`src/rtl/instruction_c_xfer.sv`:
```
// Compressed control-transfer unit: decodes c.j/c.jal/c.beqz/c.bnez/c.jr/c.jalr,
// optionally reads rs1 for one cycle, then holds the result until downstream takes it.
module instruction_c_xfer #(
  parameter int XLEN = 32,
  parameter int PC_W = 32
) (
  input  logic            iCLK,
  input  logic            iRST,
  input  logic            iVALID,
  input  logic [15:0]     iIR,
  input  logic [PC_W-1:0] iPC,
  input  logic [XLEN-1:0] iRS1_DATA,
  input  logic            iREADY,
  input  logic            iFLUSH,
  output logic            oREADY,
  output logic [4:0]      oRS1,
  output logic            oVALID,
  output logic [PC_W-1:0] oPC,
  output logic            oTAKEN,
  output logic            oWE,
  output logic [4:0]      oRD,
  output logic [XLEN-1:0] oALU_OUT,
  output logic            oILLEGAL
);

  typedef enum logic [1:0] {IDLE, RDREG, HOLD} state_t;

  state_t          state, nextState;
  logic [15:0]     irReg, curIr;
  logic [PC_W-1:0] pcReg, curPc;
  logic            accept, needRead, loadRs1, loadResult;
  logic            isJ, isJal, isBeqz, isBnez, isJr, isJalr, isIllegal, jrForm;
  logic [4:0]      rs1Idx;
  logic [11:0]     cjOff;
  logic [8:0]      cbOff;
  logic [PC_W-1:0] cjSext, cbSext, pcPlus2, pcPlusCj, pcPlusCb;
  logic [XLEN-1:0] link;
  logic [PC_W-1:0] resPc;
  logic            resTaken, resWe, resIll, rs1Zero;

  assign oREADY = (state == IDLE);
  assign oVALID = (state == HOLD);
  assign accept = iVALID && oREADY;

  // In IDLE the incoming instruction is decoded directly; afterwards the latched copy is used.
  always_comb begin
    curIr = irReg;
    curPc = pcReg;
    if (state == IDLE) begin
      curIr = iIR;
      curPc = iPC;
    end
  end

  always_comb begin
    isJ    = (curIr[1:0] == 2'b01) && (curIr[15:13] == 3'b101);
    isJal  = (curIr[1:0] == 2'b01) && (curIr[15:13] == 3'b001) && (XLEN == 32);
    isBeqz = (curIr[1:0] == 2'b01) && (curIr[15:13] == 3'b110);
    isBnez = (curIr[1:0] == 2'b01) && (curIr[15:13] == 3'b111);
    jrForm = (curIr[1:0] == 2'b10) && (curIr[15:13] == 3'b100) &&
             (curIr[6:2] == 5'd0) && (curIr[11:7] != 5'd0);
    isJr   = jrForm && !curIr[12];
    isJalr = jrForm && curIr[12];
    isIllegal = !(isJ || isJal || isBeqz || isBnez || isJr || isJalr);
    needRead  = isJr || isJalr || isBeqz || isBnez;
    rs1Idx    = jrForm ? curIr[11:7] : {2'b01, curIr[9:7]};
  end

  // Offsets are sign-extended (or truncated) straight to PC_W so all PC math wraps mod 2^PC_W.
  always_comb begin
    cjOff = {curIr[12], curIr[8], curIr[10:9], curIr[6], curIr[7], curIr[2],
             curIr[11], curIr[5:3], 1'b0};
    cbOff = {curIr[12], curIr[6:5], curIr[2], curIr[11:10], curIr[4:3], 1'b0};
    for (int i = 0; i < PC_W; i++) begin
      cjSext[i] = cjOff[(i < 12) ? i : 11];
      cbSext[i] = cbOff[(i < 9) ? i : 8];
    end
  end

  assign pcPlus2  = curPc + PC_W'(2);
  assign pcPlusCj = curPc + cjSext;
  assign pcPlusCb = curPc + cbSext;
  assign rs1Zero  = (iRS1_DATA == '0);

  always_comb begin
    link = '0;
    link[PC_W-1:0] = pcPlus2;
  end

  always_comb begin
    resPc    = pcPlus2;
    resTaken = 1'b0;
    resWe    = 1'b0;
    resIll   = 1'b0;
    if (isJ || isJal) begin
      resPc    = pcPlusCj;
      resTaken = 1'b1;
      resWe    = isJal;
    end else if (isJr || isJalr) begin
      resPc    = {iRS1_DATA[PC_W-1:1], 1'b0};
      resTaken = 1'b1;
      resWe    = isJalr;
    end else if (isBeqz || isBnez) begin
      resTaken = isBeqz ? rs1Zero : !rs1Zero;
      resPc    = resTaken ? pcPlusCb : pcPlus2;
    end else begin
      resIll   = isIllegal;
    end
  end

  // Flush overrides every transition, including a same-cycle accept or iREADY.
  always_comb begin
    nextState = state;
    case (state)
      IDLE:    if (accept) nextState = needRead ? RDREG : HOLD;
      RDREG:   nextState = HOLD;
      HOLD:    if (iREADY) nextState = IDLE;
      default: nextState = IDLE;
    endcase
    if (iFLUSH) nextState = IDLE;
  end

  assign loadRs1    = !iFLUSH && (state == IDLE) && accept && needRead;
  assign loadResult = !iFLUSH && (((state == IDLE) && accept && !needRead) || (state == RDREG));

  always_ff @(posedge iCLK or posedge iRST) begin
    if (iRST) state <= IDLE;
    else      state <= nextState;
  end

  always_ff @(posedge iCLK or posedge iRST) begin
    if (iRST) begin
      irReg    <= '0;
      pcReg    <= '0;
      oRS1     <= '0;
      oPC      <= '0;
      oTAKEN   <= 1'b0;
      oWE      <= 1'b0;
      oRD      <= '0;
      oALU_OUT <= '0;
      oILLEGAL <= 1'b0;
    end else begin
      if (accept) begin
        irReg <= iIR;
        pcReg <= iPC;
      end
      if (loadRs1) oRS1 <= rs1Idx;
      if (loadResult) begin
        oPC      <= resPc;
        oTAKEN   <= resTaken;
        oWE      <= resWe;
        oRD      <= resWe ? 5'd1 : 5'd0;
        oALU_OUT <= resWe ? link : '0;
        oILLEGAL <= resIll;
      end
    end
  end

endmodule

```
`config.mk`:
```
export PLATFORM = ihp-sg13g2
export DESIGN_NAME = instruction_c_xfer
export DESIGN_NICKNAME = d
export VERILOG_FILES = /design/src/rtl/instruction_c_xfer.sv
export SDC_FILE = /design/constraint.sdc
export NUM_CORES = 1
export LEC_CHECK = 0
export ABC_CLOCK_PERIOD_IN_PS = 3100
export BUFFER_PORTS_ARGS = -buffer_cell sg13g2_buf_2
export CORE_ASPECT_RATIO = 1.2
export CORE_MARGIN = 17
export CORE_UTILIZATION = 50
export DETAILED_ROUTE_END_ITERATION = 10
export PLACE_DENSITY = 0.71
export SLEW_MARGIN = 20
export SYNTH_ARGS = -nofsm -noshare
export SYNTH_HDL_FRONTEND = slang
export SYNTH_SLANG_ARGS = --single-unit
```
`constraint.sdc`:
```
create_clock -name iCLK -period 3.1 [get_ports iCLK]
set_input_delay 0.465 -clock iCLK [delete_from_list [all_inputs] [get_ports iCLK]]
set_output_delay 0.465 -clock iCLK [all_outputs]
set_load 0.005 [all_outputs]
```
After elaboration in Yosys (flattened, before gate mapping) --
Cells that the tools add are included.
Operators by class: mux-type cells 23, reductions and logical operators 36, equality and inequality tests 11, $add $sub $neg 3
Operators by type and width (number):
- two-way mux 32 bit | 6
- adder 32 bit | 2
- adder 32 x 2 -> 32 bit (second input constant) | 1
- logical NOT 32 bit | 1
- logical AND 1 bit | 16
- two-way mux 16 bit | 1
- equality test 3 bit (second input constant) | 4
- logical OR 1 bit | 10
- two-way mux 1 bit | 10
- two-way mux 2 bit | 4
- one-hot mux 2 bit (3 select lines) | 1
- logical NOT 1 bit | 5
- logical NOT 5 bit | 1
- two-way mux 5 bit | 1
- nonzero test 5 bit | 1
- equality test 2 x 1 -> 1 bit (second input constant) | 2
- equality test 2 bit (second input constant) | 2
- equality test 3 x 1 -> 1 bit (second input constant) | 1
- inequality test 3 x 2 -> 1 bit (second input constant) | 1
- inequality test 3 bit (second input constant) | 1
- logical NOT 2 bit | 1
- AND reduction 2 bit | 1
Storage, ports and cells: output and inout bits 79, word-level logic and storage cells 83, input port bits 85, register bits 127

Logic depth before layout (Yosys ltp) --
Gate-level depths: netlist of run 1.
depth in word-level cells 14, mapped depth 18, depth with buffers taken out 11

Worst setup path before layout of run 1 --
Ideal clock, no wire load.
kind input to register, from input iPC[7], to register oPC[13], arrival 2101 ps, library setup time 127 ps, path buffers 3, stages on the path 13, setup slack 872 ps, required time 2973 ps, cell sequence buf_1 and2_1 mux2_1 buf_1 nor3_1 and4_1 a221oi_1 buf_1 nor2_1 a21oi_1 mux2_1 mux2_1 o21ai_1
Between the ends: word-level cells in the longest chain between the ends 6, elaborated cells between the ends (all ways) 8, classes of those cells add/sub (3); mux (5)
Ends and longest elaborated chain:
- from (decl) | line 11 | input logic [PC_W-1:0] iPC,
- two-way mux 32 bit (*) | line 49 | if (state == IDLE) begin
- adder 32 x 2 -> 32 bit or adder 32 bit (tied branches) | line 80, 82
- two-way mux 32 bit | line 105 | resPc = resTaken ? pcPlusCb : pcPlus2;
- two-way mux 32 bit | line 103 | end else if (isBeqz || isBnez) begin
- two-way mux 32 bit | line 99 | end else if (isJr || isJalr) begin
- two-way mux 32 bit (*) | line 95 | if (isJ || isJal) begin
- to (signal assigned) | line 149 | oPC <= resPc;
- to (decl) | line 18 | output logic [PC_W-1:0] oPC,
Every way passes the cells marked *; elsewhere a longest branch is shown, timed or not. A chain may end at the register's enable or synchronous reset.

Worst setup path in the final report of run 1 --
from register state[0], to register oPC[25]
Between the ends: word-level cells in the longest chain between the ends 14, elaborated cells between the ends (all ways) 42, classes of those cells add/sub (3); eq/ne (8); mux (7); reduce/logical (24)
Ends and longest elaborated chain:
- from (decl) | line 28 | state_t state, nextState;
- from (signal assigned) | line 128 | else state <= nextState;
- parallel branches: the longest is 14 deep, another holds adder 32 x 2 -> 32 bit
Several ways; the timed one is not identified.

==> metrics list, run 1 <==
- Outcome: complete, but fails checks
- The checks that failed: fanout limit.
- Min-Delay Startpoint: oALU_OUT[26]
* Commonest cells in the netlist: 149 x nand2_1, 137 x mux2_1, 122 x dfrbpq_1, 110 x nor2_1, 106 x buf_1
* Number of buffers inserted for hold repair after clock tree synthesis: 0
* Seq cells post-synth: 122
* Yosys warns: 1
- In this run the critical register-to-register path is launched from state[0].
- First-pass DRT Iterations: 5
* Routability-driven placement congestion ratio: 0.598
- Number of placed cells counting well taps: 1586
- Detailed routing placed a total of 26800 um of wire on Metal3.
- Dividing the synthesized area by the synthesized cell count gives 13.8 sq um.
- Crit path launch: state[0]
- Total area of sequential cells: 5980 sq um
- Summed over all failing endpoints, the final setup total negative slack is 0 ns.
- Final routed wire length divided by cell count: 33.7 um
- N_taps: 0
- STA classifies the critical path startpoint as a flip-flop.
* Slew Limit Fails: 0
* Bufs on Longest Clock Path: 3
* Max-fanout violation count: 1
- The tree is rooted in a buf_8.
- Summing the sequential cell areas from Yosys gives 30.1% of the chip area.
- Final cell count without fillers: 1641
- Summed over all nets, wire length on Metal4 after detailed routing comes to 4840 um.
* First-pass GRT wire length: 82500 um
- In this run the horizontal extent of the chip is 216 um.
- Reported max-cap violation count: 0
- Max VDD drop: 15200 uV
* Global router's overall resource usage: 13.1%
- Total clock sinks: 122
* Number of top-level design ports: 164
* Cell depth of the worst hold path: 2
- TritonCTS built the clock tree.
- Vias post-DR: 11800
- Die area: 54500 sq um
- Count of buffers from port buffering: 159
- Synthesis handed over a netlist of 1441 instances.
- Starting density of the core: 50.9%
* Filler Cells Inserted: 2222
* R2R Path End: oPC[25]
- After global routing the overflow that remains totals 0.
- Number of cells traversed by the worst register-to-register path: 13
- Top flip-flop cell by instance count after synthesis: dfrbpq_1
- Endpoint of the worst hold path: oALU_OUT[26]
- The worst setup path is of the reg2reg kind.
- The H-tree was split into 5 levels.
- Antenna violations before repair: 0
* Clock-pin slew of the registers on the worst-case setup and hold paths: 0.03 ns
- Hold violation total from the final report: 0
* Leading post-synthesis cells by cell area: dfrbpq_1 30%, mux2_1 13%, nand2_1 5.4%
* Post-synthesis instance area: 19900 sq um
- The path class of the tightest hold or removal check is reg2reg.
* Final core utilization: 57.3%
* Maximum operating frequency: 341 MHz
- Setup violations remaining at the end of the flow were counted as 0.
- Later-pin clock latency in the skew report: 0.38 ns
* # diodes: 0
* Number of remaining DRC errors: 0
- Post-synthesis to final-layout area growth: 12.7%
- Endpoint kind of the worst setup timing path: flip-flop
- For the pin with the worst max-slew slack, the measured transition is 0.610 ns.
* Core Box Area: 39100 sq um
- Leakage power figure: 1160 nW
* Total routed wire length on the Metal2 layer: 23500 um
* Number of nets in the final layout: 1722
- Between clock sinks in the finished design, the worst skew comes to 0.0142 ns.
- Area occupied by multi-input gates: 12100 sq um
* Aggregate routed wire length: 55300 um
- Largest fanout of any net on the critical path: 8
- The biggest area contributor in the post-synthesis netlist is dfrbpq_1.
* Post-detail-place hpwl: 44700 um
* Share of the clock period used by the worst path after layout: 94.7%
* Average via count per standard cell: 7.20
- In this run the biggest area consumer among cell types represents 30.1% of the synthesized area.
- Dividing total power by cell area gives a power density of 280 nW/um^2.
- Once detail routing completed, the nets flagged for antenna violations numbered 0.
- Unrepaired setup endpoints after global routing: false
- The first routing iteration left 1157 violations.
- The post-route netlist has 13.6% of its cells at a drive strength greater than 1.
- Most instantiated library cell after synthesis: nand2_1
- Cell Rows: 57
- STA puts the critical path data arrival time at 3.16 ns.
- Buffers inserted during clock tree synthesis total 49.
* Pin count of the biggest net entering global routing: 17
- The number of global-route vias before repair came to 11500.
- The clock period could shrink to 2.94 ns.
- Hold slack final: 0.279 ns
* Yosys cell types: 37
- In this run the register-to-register setup slack is 0.16 ns.
* Worst EP required: 3.33 ns
- The die is 252 um tall.
- The worst pin sits at a relative slew slack of 75.7%.
-- flip-flops by register name, summed over array words and instances, names as in the netlist --
name and count:
oALU_OUT 32, oPC 32, pcReg 32, irReg 16
oRS1 5, state 2, oILLEGAL 1, oTAKEN 1
oWE 1
-- critical path, stage by stage, from the launching register on --
cell      delay [ns]
dfrbpq_1        0.24
or2_2           0.21
buf_1           0.18
buf_1           0.22
mux2_1          0.30
nor3_1          0.24
and4_1          0.22
a221oi_1        0.11
buf_1           0.14
o21ai_1         0.24
nand3_1         0.26
a21oi_1         0.17
xnor2_1         0.09
a221oi_1        0.17
-- logic make-up after synthesis --
logic type                after synthesis  share of synthesized area (%)
AOI/OAI and AO/OA                     278                           14.7
DFF                                   122                           30.1
other                                   1                         0.0365
buffers and inverters                 211                           9.13
and+or+nand+nor                       609                           27.5
muxes                                 139                           12.7
xor gates and xnor gates               81                           5.91
-- cell usage in the layout (no fill, tap or decap), types with 29 or more instances in the layout --
cell type / count
nor3_1: 54
a22oi_1: 35
a21o_1: 46
a21oi_1: 63
and2_1: 46
inv_1: 61
dfrbpq_1: 122
nand2_1: 149
xnor2_1: 64
buf_2: 165
buf_1: 131
nand3_1: 68
mux2_1: 137
nor4_1: 52
o21ai_1: 104
a221oi_1: 29
nor2_1: 110
buf_8: 33
-- metrics by stage --
stage          setup WS, ns  area [sq um]  total power, mW
4_1_cts               0.183         22400             6.25
5_1_grt              0.0181         22400             6.52
3_3_place_gp          0.356         20900             4.03
6_report              0.164         22400             6.28
3_5_place_dp          0.225         20900             4.06
2_1_floorplan         0.338         19900             3.61
-- how the worst max path moves through the flow --
stage / to / cells after the start / slack, ns
after floorplan: irReg[0] / 1 / 0.34
after global placement: oPC[25] / 13 / 0.36
after detailed placement: oPC[17] / 14 / 0.23
after CTS: oPC[25] / 13 / 0.18
after global routing: oPC[25] / 13 / 0.02
final: oPC[25] / 13 / 0.16
-- power breakdown --
| group | internal, mW | switching [mW] | total, mW |
|---|---|---|---|
| logic | 0.624 | 0.873 | 1.50 |
| clock network | 1.53 | 0.656 | 2.19 |
| registers | 2.45 | 0.139 | 2.59 |
| total | 4.61 | 1.67 | 6.28 |
-- final cells by class --
type	count	share of cell area [%]
multi-input cells	1107	53.9
flip-flops and latches	122	26.7
repair buffers	297	11.0
clock buffers	49	6.71
inverters	56	1.42
clock inverters	6	0.146
tie cells	4	0.130
-- routing by layer --
metal / track usage (%) / vias up / part of all wire [%]
Metal3: 22.4 / 648 / 48
Metal4: 1.13 / 28 / 8.7
Metal5: 0 / - / 0.31
Metal2: 29.8 / 5592 / 43
Metal1: - / 5546 / -
-- timing repair --
action / CTS / global route
setup buffers: 0 / 0
endpoints found under the setup margin: 0 / 2
resized for setup: 0 / 1
Note: power is estimated with default switching activity, not from simulation.
==> inputs of run 2 (changes only) <==
- CORE_MARGIN: 17 -> 30
- CORE_UTILIZATION: 50 -> 25
- PLACE_DENSITY: 0.71 -> default
==> run 2 against run 1 <==
The run still ends with fanout limit unresolved. Die area rose by 110%. Worst hold slack improved by 0.0062 ns. Total power rose by 14%. Core utilization fell by 28 points. Clock-buffer cell count did not move.
==> metrics list, run 2 (synthesized netlist as in run 1, its figures left out) <==
* Outcome: complete, but fails checks
- Violations in the final reports: fanout limit
- Post-detail-place hpwl: 52700 um
* Worst path most repeated cell: buf_1
* Maximum operating frequency: 349 MHz
- Summed over all layers, the global routing overflow is 0.
- Summed over all cells, the static leakage comes to 3600 nW.
* Post-synthesis to final-layout area growth: 16.5%
- Max-fanout violation count: 1
- The first global-routing pass estimated 91400 um of wire.
* Clock Skews: 0.00831 ns
* Core Box Area: 78600 sq um
- In the final design database the tool counted 1724 nets.
- Height of the chip: 369 um
* Max VDD drop: 7660 uV
- Total power after layout: 7.16 mW
* Max_slew headroom: 71.4%
* Pin count of the biggest net entering global routing: 17
- CTS Buf Count: 49
* Pwr Density: 309 nW/um^2
- Setup crit start kind: flip-flop
- Quantity of gates resized following cts: 0
* Die area: 117000 sq um
* Leading cell type in the layout, fill and taps excluded: buf_2
- Shortest clock period the worst path allows after layout: 2.86 ns
- Cell Rows: 81
- Number of buffers added for setup after CTS: 0
- Root buf cell: buf_16
- Once layout is done, the placed cells without fillers occupy 23200 sq um.
* Total clock sinks: 122
- Unrepaired setup endpoints after global routing: false
- Clock tree from TritonCTS: done
* Count of buffers from port buffering: 159
* Share of layout cells above drive strength 1: 13.6%
- Number of cells traversed by the worst register-to-register path: 14
* Average via count per standard cell: 7.19
- # diodes: 0
- The worst setup path is of the reg2reg kind.
* Registers with the most flip-flops: oALU_OUT (32), oPC (32), pcReg (32)
- Width of the die: 317 um
- The worst hold path passes through 2 cells.
- The final layout contains routed wiring with a total length of 63200 um.
- Max-cap violations in this run came to 0.
- The number of global-route vias before repair is 11900.
- The path class of the tightest hold or removal check is reg2reg.
- Total placed instance area: 20900 sq um
* Worst stage delay on the critical path: 0.27 ns
- Largest fanout of any net on the critical path: 8
- Slew Limit Fails: 0
- Vias post-DR: 11800
- Starting density of the core: 25.3%
* Endpoints failing setup: 0
* Clock-pin slew of the registers on the worst-case setup and hold paths: 0.02 ns
- Later-pin clock latency in the skew report: 0.30 ns
- Share of the clock period used by the worst path after layout: 92.4%
* N_taps: 0
- Worst EP required: 3.27 ns
- Global routing used 6.93% of the available tracks.
- At the end of routability-driven placement, the weighted congestion stood at 0.570.
- Counting along the longest clock path gives a buffer depth of 3.
- In this run the remaining antenna-violating nets after routing total 0.
- Pin slew with the least headroom to its limit: 0.717 ns
- The H-tree generated during clock tree synthesis spans 5 levels.
- Setup slack on the worst reg-to-reg path comes out at 0.24 ns.
- On the final layout, the worst hold slack is 0.285 ns.
- Dividing the detail-routed wire length by the instance count gives 38.4 um.
* Number of top-level design ports: 164
* Commonest non-fill, non-tap cells in the layout: 164 x buf_2, 149 x nand2_1, 137 x mux2_1
* Endpoint kind of the worst setup timing path: flip-flop
- First-pass DRT Iterations: 5
- Final-layout setup total negative slack: 0 ns
* Number of remaining DRC errors: 0
- The signal on the critical path passes through or2_1 > inv_8 > buf_1 > buf_1 > mux2_1 > buf_1 > nor4_1 > a22oi_1 > nor4_1 > o21ai_1 > a21o_1 > and4_1 > a221oi_1 > o21ai_1.
* Number of buffers inserted for hold repair after clock tree synthesis: 0
- The final hold violation count is 0.
* Data arrival at the endpoint of the critical path: 3.04 ns
* Antenna violations before repair: 0
- Among all stages on the critical path, the largest delay is contributed by or2_1.
- After the first detailed-routing iteration, the DRC count stood at 918.
## run 2: power by group
part | internal, mW | total [mW] | switching (mW)
Sequential | 2.46 | 2.60 | 0.140
Clock | 2.29 | 3.05 | 0.759
Combinational | 0.628 | 1.51 | 0.885
Total | 5.37 | 7.16 | 1.78
## run 2: area by class of cell
class | count | area, sq um
inverter | 56 | 318
multi-input combinational | 1107 | 12100
clock buffer | 49 | 2220
timing repair buffer | 299 | 2500
tie | 4 | 29.0
clock inverter | 6 | 32.7
fill | 5324 | 55500
sequential | 122 | 5980
## run 2: final timing paths
path | end | from
worst min-delay path | oALU_OUT[24] | oALU_OUT[24]
min in group asynchronous | oRS1[2] | iRST
max in group asynchronous | irReg[8] | iRST
worst max-delay path | oPC[29] | state[0]
worst max register to register | oPC[29] | state[0]
worst min register to register | oALU_OUT[24] | oALU_OUT[24]
## run 2: layer usage
metal | GRT usage (%) | vias to the layer above | routed length [um]
Metal5 | 0.00578 | - | 80
Metal4 | 0.546 | 10 | 4640
Metal3 | 12.1 | 589 | 31400
Metal2 | 15.4 | 5665 | 27000
Metal1 | - | 5551 | -
## run 2: per-stage QoR
step | utilization [%] | instances | setup WS [ns]
after floorplan | - | 1444 | 0.338
after global placement | 26.6 | 1588 | 0.366
after detailed placement | 26.6 | 1588 | 0.284
after CTS | 29.5 | 1643 | 0.295
after global routing | 29.5 | 1643 | 0.0517
final | 29.5 | 1643 | 0.237
## run 2: worst max-delay path: cells and delay by family, from the launching register on
kind | cells | cell delay, ns
AND/OR/NAND/NOR | 4 | 0.90
AO/OA/AOI/OAI | 5 | 0.77
buffers and inverters | 4 | 0.57
multiplexers | 1 | 0.24
flip-flops | 1 | 0.23
